**src/rtl/bf2i_stage_ctrl_if.sv**
```systemverilog
// Handshake/control bundle between the BF2I stage sequencer and its neighbours.
// BF2I_STAGE_CTRL_FRMCNT_EN adds the frame_cnt signal.
interface bf2i_stage_ctrl_if #(
    parameter int HALF = 8,
    parameter int AW   = $clog2(HALF)
);
    logic          in_valid;
    logic          in_sop;
    logic          in_ready;
    logic          bf_en;
    logic          buf_we;
    logic          buf_wsel;
    logic [AW-1:0] buf_waddr;
    logic [AW-1:0] buf_raddr;
    logic          out_sel;
    logic          out_valid;
    logic          out_sop;
    logic          out_eop;
    logic          frame_err;
    logic          busy;
`ifdef BF2I_STAGE_CTRL_FRMCNT_EN
    logic [15:0]   frame_cnt;

    modport master (
        output in_valid, in_sop,
        input  in_ready, bf_en, buf_we, buf_wsel, buf_waddr, buf_raddr,
        input  out_sel, out_valid, out_sop, out_eop, frame_err, busy,
        input  frame_cnt
    );

    modport slave (
        input  in_valid, in_sop,
        output in_ready, bf_en, buf_we, buf_wsel, buf_waddr, buf_raddr,
        output out_sel, out_valid, out_sop, out_eop, frame_err, busy,
        output frame_cnt
    );
`else
    modport master (
        output in_valid, in_sop,
        input  in_ready, bf_en, buf_we, buf_wsel, buf_waddr, buf_raddr,
        input  out_sel, out_valid, out_sop, out_eop, frame_err, busy
    );

    modport slave (
        input  in_valid, in_sop,
        output in_ready, bf_en, buf_we, buf_wsel, buf_waddr, buf_raddr,
        output out_sel, out_valid, out_sop, out_eop, frame_err, busy
    );
`endif
endinterface

```
**src/rtl/bf2i_stage_ctrl.sv**
```systemverilog
// Sequencer for one radix-2 SDF FFT stage: fill, butterfly, drain.
// Optional frame counter enabled by BF2I_STAGE_CTRL_FRMCNT_EN.
module bf2i_stage_ctrl #(
    parameter int HALF = 8,
    parameter int AW   = $clog2(HALF)
) (
    input logic             clk,
    input logic             rstn,
    bf2i_stage_ctrl_if.slave bus
);
    localparam logic [1:0] S_IDLE  = 2'd0;
    localparam logic [1:0] S_FILL  = 2'd1;
    localparam logic [1:0] S_BFLY  = 2'd2;
    localparam logic [1:0] S_DRAIN = 2'd3;

    localparam logic [AW-1:0] LAST = AW'(HALF - 1);
    localparam logic [AW-1:0] ONE  = AW'(1);

    logic [1:0]    state;
    logic [1:0]    state_nx;
    logic [AW-1:0] cnt;
    logic [AW-1:0] cnt_nx;
    logic          acc;
    logic          last;
    logic          sop_beat;
    logic          bfly_beat;
    logic          fill_we;
    logic          err_nx;
    logic          wb_we;
    logic [AW-1:0] wb_addr;

    assign bus.in_ready = (state != S_DRAIN);
    assign acc          = bus.in_valid & bus.in_ready;
    assign last         = (cnt == LAST);
    assign sop_beat     = acc & bus.in_sop;
    assign bfly_beat    = acc & ~bus.in_sop & (state == S_BFLY);
    assign bus.bf_en    = bfly_beat;
    assign bus.busy     = (state != S_IDLE);
    assign bus.buf_raddr = cnt;

    // A new frame's first word beats a pending write-back from an aborted frame
    assign fill_we       = sop_beat | (acc & (state == S_FILL));
    assign bus.buf_we    = fill_we | wb_we;
    assign bus.buf_wsel  = wb_we & ~fill_we;
    assign bus.buf_waddr = fill_we ? (sop_beat ? '0 : cnt) : wb_addr;

    always_comb begin
        state_nx = state;
        cnt_nx   = cnt;
        err_nx   = 1'b0;
        unique case (1'b1)
            sop_beat: begin
                state_nx = S_FILL;
                cnt_nx   = ONE;
                err_nx   = (state != S_IDLE);
            end
            acc && !bus.in_sop && (state == S_IDLE): begin
                err_nx = 1'b1;
            end
            acc && !bus.in_sop && (state != S_IDLE): begin
                if (last) begin
                    cnt_nx   = '0;
                    state_nx = (state == S_FILL) ? S_BFLY : S_DRAIN;
                end else begin
                    cnt_nx = cnt + ONE;
                end
            end
            state == S_DRAIN: begin
                if (last) begin
                    cnt_nx   = '0;
                    state_nx = S_IDLE;
                end else begin
                    cnt_nx = cnt + ONE;
                end
            end
            default: begin
            end
        endcase
    end

    always_ff @(posedge clk or negedge rstn) begin
        if (!rstn) begin
            state         <= S_IDLE;
            cnt           <= '0;
            wb_we         <= 1'b0;
            wb_addr       <= '0;
            bus.out_valid <= 1'b0;
            bus.out_sel   <= 1'b0;
            bus.out_sop   <= 1'b0;
            bus.out_eop   <= 1'b0;
            bus.frame_err <= 1'b0;
        end else begin
            state         <= state_nx;
            cnt           <= cnt_nx;
            wb_we         <= bfly_beat;
            wb_addr       <= bfly_beat ? cnt : '0;
            bus.out_valid <= bfly_beat | (state == S_DRAIN);
            bus.out_sel   <= (state == S_DRAIN);
            bus.out_sop   <= bfly_beat & (cnt == '0);
            bus.out_eop   <= (state == S_DRAIN) & last;
            bus.frame_err <= err_nx;
        end
    end

`ifdef BF2I_STAGE_CTRL_FRMCNT_EN
    logic [15:0] frame_cnt;

    always_ff @(posedge clk or negedge rstn) begin
        if (!rstn) begin
            frame_cnt <= '0;
        end else if ((state == S_DRAIN) && last) begin
            frame_cnt <= frame_cnt + 16'd1;
        end
    end

    assign bus.frame_cnt = frame_cnt;
`endif
endmodule
```
**src/flat_wrapper.sv**
```systemverilog
// flat-port wrapper written by rule: the top's interface ports become plain ports
module bf2i_stage_ctrl_flat 
#(
    parameter int HALF = 8,
    parameter int AW   = $clog2(HALF)
)
  (clk, rstn, bus_in_valid, bus_in_sop, bus_in_ready, bus_bf_en, bus_buf_we, bus_buf_wsel, bus_buf_waddr, bus_buf_raddr, bus_out_sel, bus_out_valid, bus_out_sop, bus_out_eop, bus_frame_err, bus_busy);
  bf2i_stage_ctrl_if #(.HALF(HALF), .AW(AW)) bus_i ();
  input logic clk;
  input logic rstn;
  input wire logic [$bits(bus_i.in_valid)-1:0] bus_in_valid;
  input wire logic [$bits(bus_i.in_sop)-1:0] bus_in_sop;
  output wire logic [$bits(bus_i.in_ready)-1:0] bus_in_ready;
  output wire logic [$bits(bus_i.bf_en)-1:0] bus_bf_en;
  output wire logic [$bits(bus_i.buf_we)-1:0] bus_buf_we;
  output wire logic [$bits(bus_i.buf_wsel)-1:0] bus_buf_wsel;
  output wire logic [$bits(bus_i.buf_waddr)-1:0] bus_buf_waddr;
  output wire logic [$bits(bus_i.buf_raddr)-1:0] bus_buf_raddr;
  output wire logic [$bits(bus_i.out_sel)-1:0] bus_out_sel;
  output wire logic [$bits(bus_i.out_valid)-1:0] bus_out_valid;
  output wire logic [$bits(bus_i.out_sop)-1:0] bus_out_sop;
  output wire logic [$bits(bus_i.out_eop)-1:0] bus_out_eop;
  output wire logic [$bits(bus_i.frame_err)-1:0] bus_frame_err;
  output wire logic [$bits(bus_i.busy)-1:0] bus_busy;
  assign bus_i.in_valid = bus_in_valid;
  assign bus_i.in_sop = bus_in_sop;
  assign bus_in_ready = bus_i.in_ready;
  assign bus_bf_en = bus_i.bf_en;
  assign bus_buf_we = bus_i.buf_we;
  assign bus_buf_wsel = bus_i.buf_wsel;
  assign bus_buf_waddr = bus_i.buf_waddr;
  assign bus_buf_raddr = bus_i.buf_raddr;
  assign bus_out_sel = bus_i.out_sel;
  assign bus_out_valid = bus_i.out_valid;
  assign bus_out_sop = bus_i.out_sop;
  assign bus_out_eop = bus_i.out_eop;
  assign bus_frame_err = bus_i.frame_err;
  assign bus_busy = bus_i.busy;
  bf2i_stage_ctrl #(.HALF(HALF), .AW(AW)) u_core (.clk(clk), .rstn(rstn), .bus(bus_i));
endmodule
```
**config.mk**
```make
export PLATFORM = ihp-sg13g2
export DESIGN_NAME = bf2i_stage_ctrl_flat
export DESIGN_NICKNAME = d
export VERILOG_FILES = /design/src/rtl/bf2i_stage_ctrl_if.sv /design/src/rtl/bf2i_stage_ctrl.sv /design/src/flat_wrapper.sv
export SDC_FILE = /design/constraint.sdc
export NUM_CORES = 1
export LEC_CHECK = 0
export BUFFER_PORTS_ARGS = -buffer_cell sg13g2_buf_2
export CORE_AREA = 25 25 88 91
export DETAILED_ROUTE_END_ITERATION = 8
export DIE_AREA = 0 0 113 116
export PLACE_DENSITY = 0.56
export RECOVER_POWER = 25
export SKIP_LAST_GASP = 1
export SYNTH_ARGS = -nofsm -noshare
export SYNTH_HDL_FRONTEND = slang
export SYNTH_SLANG_ARGS = --single-unit
```
**constraint.sdc**
```tcl
create_clock -name clk -period 1.2 [get_ports clk]
set_clock_uncertainty 0.1 [all_clocks]
set_input_delay 0.12 -clock clk [delete_from_list [all_inputs] [get_ports clk]]
set_output_delay 0.12 -clock clk [all_outputs]
set_load 0.01 [all_outputs]
```
==> impl_metrics.env, run 1 <==
export IMPL_maxCapViolCount=0
export IMPL_cts_sinks=14
export IMPL_via_count=650
export IMPL_route_detailed_drc=0
export IMPL_setup_violations=0
export IMPL_tightest_slew_ns=0.217
export IMPL_synth_area_top_cells="dfrbpq_1, o21ai_1, buf_8"
export IMPL_leakage_nw=160
export IMPL_track_usage_pct=3.12
export IMPL_grt_pass1_wl_mm=4.42
export IMPL_coreArea_um2=4010
export IMPL_place_inst=104
export IMPL_syn_to_final_growth_pct=14.9
export IMPL_ctsRootBufferMaster="buf_2"
export IMPL_timing_final_ws_setup_ns=0.0719
export IMPL_antenna_cells=0
export IMPL_wl_per_cell_um=25.9
export IMPL_holdWs_ns=0.0306
export IMPL_stdcell_area_um2=1550
export IMPL_place_area_um2=1490
export IMPL_rows=17
export IMPL_synth_area_um2=1350
export IMPL_worstPathRequired_ns=0.98
export IMPL_clk_pin_slew_ns=0.08
export IMPL_final_max_slew_violation_count=0
export IMPL_yosysTopAreaCell="dfrbpq_1"
export IMPL_grt_setup_unrepaired="yes"
export IMPL_tritoncts="done"
export IMPL_die_area_um2=13100
export IMPL_drv_fanout=0
export IMPL_vias_per_cell=5.91
export IMPL_die_w_um=113
export IMPL_hpwlAfterDp_mm=2.33
export IMPL_ys_flop_type="dfrbpq_1"
export IMPL_end_kind="output pin"
export IMPL_hold_path_class="in2reg"
export IMPL_netSwitchingFraction_pct=29.6
export IMPL_preCtsSetupSlack_ns=0.0983
export IMPL_drt_iter0_markers=31
export IMPL_period_share_pct=94.0
export IMPL_max_stage_delay_ns=0.24
export IMPL_synthTopCellsByCount="dfrbpq_1, o21ai_1, nand2_1"
export IMPL_die_y_um=116
export IMPL_synth_top_area_share_pct=50.8
export IMPL_synth_most_common_cell="dfrbpq_1"
export IMPL_max_slew_margin_pct=91.4
export IMPL_drtAntennaViolNets=0
export IMPL_io_pins=20
export IMPL_cts_buffers=3
export IMPL_dr_pass1_iters=4
export IMPL_clock_fmax_ghz=0.886
export IMPL_powerDensity_nw_per_um2=956
export IMPL_fillCellCount=260
export IMPL_nNetsFinal=116
export IMPL_yosys_warnings=1
export IMPL_post_synth_cell_area_avg_um2=16.5
export IMPL_status="finished, final reports clean"
export IMPL_max_vdd_ir_drop_mv=3.35
export IMPL_p_int_mw=1.04
export IMPL_min_period_ns=1.13
export IMPL_start_util_pct=33.7
export IMPL_clock_latency_ns=0.18
export IMPL_p_seq_share_pct=57.5
export IMPL_grt_pass1_vias=659
export IMPL_grt_max_degree=9
export IMPL_syn_inst=82
export IMPL_well_tap_count=0
export IMPL_synth_seq_cells=14
export IMPL_yosys_cell_types_count=24
export IMPL_hold_viol=0
export IMPL_htreeDepth=1
export IMPL_cp_start_kind="register"
export IMPL_clockPowerShare_pct=9.4
export IMPL_stdcell_count=110
export IMPL_globalplace_congestion=0.492
export IMPL_cts_buffer_depth=2
export IMPL_worstPathMaxFanout=6
export IMPL_ys_seq_area_share_pct=50.8
export IMPL_path_class="reg2out"
export IMPL_p_sw_uw=439
export IMPL_antenna_found_initial=0
export IMPL_port_buffers=19
export IMPL_synth_fp_nets=86
export IMPL_pwr_share_comb_pct=33.1
export IMPL_arrival_ns=0.91
export IMPL_wirelength_mm=2.85
export IMPL_grt_ovfl_total=0
export IMPL_path_cells="inv_2, nor3_2, a22oi_1, o21ai_1, buf_2"
export IMPL_final_layout_size_suffix_gt1_share_pct=25.5
export IMPL_critPathSlowestCell="dfrbpq_2"
==> repair_timing <==
action                                  CTS  global route
setup buffers                             0             3
endpoints found under the setup margin    3             5
pin swaps                                 0             1
gates resized for setup                   2             3
hold buffers                              0             0
==> through the flow <==
stage / util, % / power (mW) / TNS, ns
4_1_cts: 38.1 / 1.47 / 0
5_1_grt: 38.7 / 1.57 / -0.0116
3_3_place_gp: 37.1 / 1.31 / 0
2_1_floorplan: - / 1.20 / 0
3_5_place_dp: 37.1 / 1.34 / 0
6_report: 38.7 / 1.48 / 0
==> worst max-delay path: cells and delay by family (launching register included) <==
kind | cells | cell delay (ns)
flops | 1 | 0.24
buf+inv | 2 | 0.15
compound gates | 2 | 0.20
simple gates | 1 | 0.13
==> cells by family (layout without fill, tap and decap cells) <==
kind of cell | after synthesis | count (layout) | synth area share [%]
flip-flops | 14 | 14 | 50.8
XOR/XNOR | 1 | 1 | 1.08
AND/OR/NAND/NOR | 31 | 31 | 19.9
buffers and inverters | 11 | 39 | 9.41
AO/OA/AOI/OAI | 24 | 24 | 17.5
multiplexers | 1 | 1 | 1.34
==> cell usage in the layout, fill, tap and decap left out <==
master and instances:
buf_2 22, o21ai_1 12, dfrbpq_1 12, buf_1 11, nand2_1 8, and2_1 6, a21oi_1 6, inv_1 5
nand3_1 3, nand2b_1 3, a22oi_1 3, a21o_1 2, nor2_1 2, nand2_2 2, nor2b_1 2, dfrbpq_2 2
nor4_1 1, and3_1 1, xnor2_1 1, mux2_1 1, nor3_1 1, a221oi_1 1, inv_2 1, nor3_2 1
or2_1 1
==> sequential cells by signal (all words and copies together), names as in the netlist <==
signal                count
u_core.bus.out_sel        1
u_core.bus.out_eop        1
u_core.bus.out_sop        1
u_core.bus.buf_raddr      3
u_core.bus.out_valid      1
u_core.wb_addr            3
u_core.state              2
u_core.wb_we              1
u_core.bus.frame_err      1
==> cell type report <==
cell class / instances / area, µm² / share of cell area, %
Clock buffer: 3 / 27.2 / 1.75
Inverter: 6 / 34.5 / 2.22
Multi-Input combinational cell: 57 / 548 / 35.3
Sequential cell: 14 / 689 / 44.4
Timing Repair Buffer: 30 / 252 / 16.3
==> path summary, 6_finish.rpt <==
kind                            depth (start not counted)  slack, ns                     from                 endpoint
min in group asynchronous                               1       0.15                     rstn  u_core.bus.buf_raddr[1]
worst max-delay path                                    5       0.07          u_core.state[0]         bus_buf_waddr[0]
worst min register to register                          1       0.26  u_core.bus.buf_raddr[1]       u_core.bus.out_sop
worst min-delay path                                    2       0.03               bus_in_sop  u_core.bus.buf_raddr[1]
worst max register to register                          5       0.13          u_core.state[0]  u_core.bus.buf_raddr[1]
max in group asynchronous                               2       0.56                     rstn        u_core.wb_addr[2]
==> power groups by stage <==
stage	logic (mW)	clock network [mW]	registers (mW)
after floorplan	0.350	0	0.852
after global placement	0.455	0	0.859
after detailed placement	0.476	0	0.864
after CTS	0.480	0.139	0.854
after global routing	0.550	0.158	0.863
final	0.491	0.139	0.853
==> layer usage <==
layer / wire [µm] / global-route usage [%]
Metal2: 1620 / 7.63
Metal3: 1210 / 5.07
Metal4: 31 / 0
Metal5: 0 / 0
Power figures use the tool's default switching activity.
==> inputs of run 2 (changes only) <==
--- a/config.mk
+++ b/config.mk
@@ -5,10 +5,11 @@
 export SDC_FILE = /design/constraint.sdc
 export NUM_CORES = 1
 export LEC_CHECK = 0
+export ABC_CLOCK_PERIOD_IN_PS = 1400
 export BUFFER_PORTS_ARGS = -buffer_cell sg13g2_buf_2
-export CORE_AREA = 25 25 88 91
+export CORE_AREA = 24 24 87 90
 export DETAILED_ROUTE_END_ITERATION = 8
-export DIE_AREA = 0 0 113 116
+export DIE_AREA = 0 0 111 114
 export PLACE_DENSITY = 0.56
 export RECOVER_POWER = 25
 export SKIP_LAST_GASP = 1
==> constraint.sdc (replaced) <==
create_clock -name clk -period 1.4 [get_ports clk]
set_clock_uncertainty 0.1 [all_clocks]
set_input_delay 0.14 -clock clk [delete_from_list [all_inputs] [get_ports clk]]
set_output_delay 0.14 -clock clk [all_outputs]
set_load 0.01 [all_outputs]
==> run 2 against run 1 <==
- routed wire length shrank 9.0%
- worst setup slack gained 0.038 ns
- sequential power shrank 14%
- total power shrank 17%
- cell count shrank 5.5%
- final area shrank 3.2%
- sequential cell count is the same
- non-clock buffer count shrank 6
- critical path depth grew 1
==> impl_metrics.env, run 2 (synthesis results as in run 1) <==
export IMPL_status="finished, final reports clean"
export IMPL_worstPathRequired_ns=1.16
export IMPL_cts_sinks=14
export IMPL_htreeDepth=1
export IMPL_antenna_cells=0
export IMPL_end_kind="output pin"
export IMPL_wirelength_mm=2.60
export IMPL_cts_buffer_depth=2
export IMPL_route_detailed_drc=0
export IMPL_hpwlAfterDp_mm=2.14
export IMPL_cts_buffers=3
export IMPL_tightest_slew_ns=0.216
export IMPL_hold_path_class="in2reg"
export IMPL_dr_pass1_iters=4
export IMPL_period_share_pct=92.2
export IMPL_track_usage_pct=3.02
export IMPL_grt_max_degree=9
export IMPL_hold_viol=0
export IMPL_fillCellCount=250
export IMPL_powerDensity_nw_per_um2=818
export IMPL_arrival_ns=1.05
export IMPL_ctsRootBufferMaster="buf_2"
export IMPL_start_util_pct=35.5
export IMPL_multi_input_area_um2=544
export IMPL_finalSetupTns_ns=0
export IMPL_leakage_nw=149
export IMPL_die_y_um=114
export IMPL_grt_ovfl_total=0
export IMPL_path_class="reg2out"
export IMPL_clock_fmax_ghz=0.775
export IMPL_grt_pass1_vias=665
export IMPL_rows=16
export IMPL_vias_per_cell=6.07
export IMPL_cp_common_cell="buf_2"
export IMPL_max_slew_margin_pct=91.4
export IMPL_maxCapViolCount=0
export IMPL_cts_setup_buffers=0
export IMPL_setup_violations=0
export IMPL_via_count=631
export IMPL_drt_iter0_markers=30
export IMPL_globalplace_congestion=0.502
export IMPL_final_max_slew_violation_count=0
export IMPL_critPathSlowestCell="dfrbpq_1"
export IMPL_final_layout_size_suffix_gt1_share_pct=25.0
export IMPL_die_w_um=111
export IMPL_tritoncts="done"
export IMPL_clock_latency_ns=0.17
export IMPL_seqCellArea_um2=688
export IMPL_cp_start_kind="register"
export IMPL_worstPathMaxFanout=7
export IMPL_preCtsSetupSlack_ns=0.175
export IMPL_clk_pin_slew_ns=0.07
export IMPL_well_tap_count=0
export IMPL_port_buffers=19
export IMPL_path_cells="buf_2, nand2_2, nand2_1, a21o_1, and2_1, buf_2"
export IMPL_holdWs_ns=0.0343
export IMPL_io_pins=20
export IMPL_wl_per_cell_um=25.0
export IMPL_min_period_ns=1.29
export IMPL_nNetsFinal=110
export IMPL_worstHoldStart="bus_in_sop"
export IMPL_die_area_um2=12700
export IMPL_layout_common_cells="buf_2, dfrbpq_1, o21ai_1"
export IMPL_grt_pass1_wl_mm=4.14
export IMPL_drv_fanout=0
export IMPL_worst_r2r_startpoint="u_core.state[1]"
export IMPL_antenna_found_initial=0
export IMPL_max_stage_delay_ns=0.25
export IMPL_timing_final_ws_setup_ns=0.110
export IMPL_drtAntennaViolNets=0
export IMPL_critPathLaunch="u_core.state[1]"
export IMPL_cpLargestDelayFamily="simple AND/OR/NAND/NOR gates"
export IMPL_coreArea_um2=3800
export IMPL_max_vdd_ir_drop_mv=6.40
export IMPL_path_buf_inv=2
export IMPL_final_common_cell="buf_2"
export IMPL_grt_setup_unrepaired="no"
export IMPL_syn_to_final_growth_pct=11.3
-- run 2: layout make-up --
| type | count | area share (%) |
|---|---|---|
| Clock buffer | 3 | 1.81 |
| Timing Repair Buffer | 24 | 13.9 |
| Inverter | 6 | 2.29 |
| Sequential cell | 14 | 45.8 |
| Multi-Input combinational cell | 57 | 36.2 |
-- run 2: worst paths after layout --
path | to | slack, ns | cells after the start
worst max-delay path | bus_buf_wsel | 0.11 | 6
worst min-delay path | u_core.bus.buf_raddr[1] | 0.03 | 2
worst max register to register | u_core.bus.buf_raddr[1] | 0.32 | 5
worst min register to register | u_core.bus.out_sop | 0.25 | 1
max in group asynchronous | u_core.wb_we | 0.71 | 2
min in group asynchronous | u_core.state[1] | 0.21 | 1
-- run 2: layer usage --
layer / vias to the layer above / routed length (µm) / track usage [%]
Metal4: 0 / 0 / 0
Metal2: 297 / 1410 / 7.71
Metal1: 334 / - / -
Metal5: - / 0 / 0
Metal3: 0 / 1190 / 4.75
-- run 2: through the flow --
| step | total power [mW] | area [µm²] | instances | utilization, % |
|---|---|---|---|---|
| 3_3_place_gp | 1.12 | 1470 | 101 | 38.5 |
| 6_report | 1.23 | 1500 | 104 | 39.5 |
| 5_1_grt | 1.31 | 1500 | 104 | 39.5 |
| 2_1_floorplan | 1.03 | 1350 | 82 | - |
| 4_1_cts | 1.24 | 1500 | 104 | 39.5 |
| 3_5_place_dp | 1.12 | 1470 | 101 | 38.5 |
-- run 2: power breakdown --
part,internal (mW),switching [mW]
sequential,0.665,0.0647
clock,0.0431,0.0711
combinational,0.169,0.217
-- run 2: what timing repair did --
item	in CTS	in global routing
resized for setup	1	2
hold buffers	0	0
hold endpoints to repair	0	0
setup endpoints to repair	3	6
==> inputs of run 3 (changes only) <==
--- a/config.mk
+++ b/config.mk
@@ -10,6 +10,7 @@
 export CORE_AREA = 24 24 87 90
 export DETAILED_ROUTE_END_ITERATION = 8
 export DIE_AREA = 0 0 111 114
+export HOLD_SLACK_MARGIN = 0.06
 export PLACE_DENSITY = 0.56
 export RECOVER_POWER = 25
 export SKIP_LAST_GASP = 1
==> run 3 against run 2 <==
- routed wire length grew 0.19%
- final area grew 1.4%
- register-to-register slack is essentially flat
- largest cell class unchanged
- sequential power is essentially flat
- non-clock buffer count grew 1
- utilization grew 0.57 points
- sequential share of layout area shrank 0.65 points
- cell count grew 0.96%
- count of clock-buffer cells in the layout is the same
- largest power group unchanged
- via count is the same
- hold slack gained 0.061 ns
==> impl_metrics.env, run 3 (synthesis results as in run 1) <==
export IMPL_syn_to_final_growth_pct=12.9
export IMPL_coreArea_um2=3800
export IMPL_grt_setup_unrepaired="no"
export IMPL_layout_common_cells="buf_2, dfrbpq_1, o21ai_1"
export IMPL_dr_pass1_iters=4
export IMPL_whs_path_depth=3
export IMPL_timing_final_ws_setup_ns=0.0816
export IMPL_hpwlAfterDp_mm=2.14
export IMPL_route_detailed_drc=0
export IMPL_drt_iter0_markers=30
export IMPL_pwr_share_comb_pct=31.4
export IMPL_start_util_pct=35.5
export IMPL_powerDensity_nw_per_um2=808
export IMPL_cts_buffer_depth=2
export IMPL_grt_pass1_vias=670
export IMPL_port_buffers=19
export IMPL_cp_start_kind="input pin"
export IMPL_drv_fanout=0
export IMPL_end_kind="output pin"
export IMPL_status="finished, final reports clean"
export IMPL_critPathLaunch="bus_in_sop"
export IMPL_clk_pin_slew_ns=0.07
export IMPL_leakage_nw=148
export IMPL_globalplace_congestion=0.502
export IMPL_p_seq_share_pct=59.2
export IMPL_drtAntennaViolNets=0
export IMPL_endpoint="bus_buf_wsel"
export IMPL_p_int_uw=878
export IMPL_tightest_slew_ns=0.215
export IMPL_final_layout_size_suffix_gt1_share_pct=26.7
export IMPL_clockPowerShare_pct=9.3
export IMPL_cts_buffers=3
export IMPL_setup_violations=0
export IMPL_post_route_util_pct=40.1
export IMPL_min_period_ns=1.32
export IMPL_rows=16
export IMPL_max_slew_margin_pct=91.4
export IMPL_hold_viol=0
export IMPL_metal4_length_um=0
export IMPL_track_usage_pct=3.02
export IMPL_r2r_end="u_core.bus.buf_raddr[1]"
export IMPL_finalSetupTns_ns=0
export IMPL_final_max_slew_violation_count=0
export IMPL_antenna_cells=0
export IMPL_p_sw_uw=352
export IMPL_final_common_cell="buf_2"
export IMPL_nNetsFinal=111
export IMPL_arrival_ns=1.08
export IMPL_worst_r2r_startpoint="u_core.state[1]"
export IMPL_io_pins=20
export IMPL_wirelength_mm=2.60
export IMPL_tritoncts="done"
export IMPL_die_y_um=114
export IMPL_preCtsSetupSlack_ns=0.175
export IMPL_netSwitchingFraction_pct=28.6
export IMPL_p_total_mw=1.23
export IMPL_wirelength_metal2_mm=1.43
export IMPL_r2r_slack_ns=0.33
export IMPL_worstPathRequired_ns=1.16
export IMPL_wl_metal3_mm=1.17
export IMPL_cts_setup_buffers=0
export IMPL_grt_max_degree=9
export IMPL_die_w_um=111
export IMPL_max_vdd_ir_drop_mv=6.61
export IMPL_period_share_pct=94.2
export IMPL_htreeDepth=1
export IMPL_grt_ovfl_total=0
export IMPL_via_count=631
export IMPL_wl_per_cell_um=24.8
export IMPL_hold_path_class="in2reg"
export IMPL_reg2reg_depth=5
export IMPL_clock_fmax_ghz=0.759
export IMPL_ctsRootBufferMaster="buf_2"
export IMPL_path_class="in2out"
export IMPL_worstPathMaxFanout=8
export IMPL_maxCapViolCount=0
export IMPL_clock_latency_ns=0.17
export IMPL_cts_sinks=14
export IMPL_well_tap_count=0
export IMPL_holdWs_ns=0.0953
export IMPL_grt_pass1_wl_mm=4.17
export IMPL_antenna_found_initial=0
export IMPL_die_area_um2=12700
export IMPL_vias_per_cell=6.01
run 3: worst min path at each step:
stage                       startpoint                       to  slack, ns
after global placement      bus_in_sop  u_core.bus.buf_raddr[1]       0.22
after detailed placement    bus_in_sop  u_core.bus.buf_raddr[1]       0.22
final                     bus_in_valid     u_core.bus.frame_err        0.1
after CTS                 bus_in_valid     u_core.bus.frame_err       0.09
after floorplan           bus_in_valid     u_core.bus.frame_err       0.13
after global routing      bus_in_valid          u_core.state[0]       0.10
run 3: metrics by stage:
step / instance area [µm²] / instances
finish: 1520 / 105
global route: 1520 / 105
CTS: 1520 / 105
detailed placement: 1470 / 101
global placement: 1470 / 101
floorplan: 1350 / 82
run 3: critical path, cell delays in order:
cell,delay (ns)
dlygate4sd3_1,0.36
buf_2,0.10
buf_2,0.12
inv_1,0.07
a21o_1,0.12
and2_1,0.09
buf_2,0.08
run 3: final cells by class:
type | count | area, µm²
inverter | 6 | 34.5
fill | 252 | 2280
timing repair buffer | 25 | 227
clock buffer | 3 | 27.2
sequential | 14 | 688
multi-input combinational | 57 | 548
run 3: metal layers:
layer / part of all wire [%] / global-route usage (%)
Metal2: 55 / 7.71
Metal3: 45 / 4.77
Metal4: 0 / 0
Metal5: 0 / 0
run 3: timing repair:
action	CTS	global route
setup endpoints to repair	3	6
resized for setup	1	4
hold endpoints to repair	1	0
hold buffers	1	0
run 3: power by group through the flow:
| stage | Sequential (mW) | Combinational [mW] | Clock (mW) |
|---|---|---|---|
| 6_report | 0.729 | 0.387 | 0.115 |
| 2_1_floorplan | 0.731 | 0.300 | 0 |
| 4_1_cts | 0.727 | 0.391 | 0.120 |
| 3_5_place_dp | 0.738 | 0.385 | 0 |
| 3_3_place_gp | 0.736 | 0.386 | 0 |
| 5_1_grt | 0.739 | 0.438 | 0.133 |
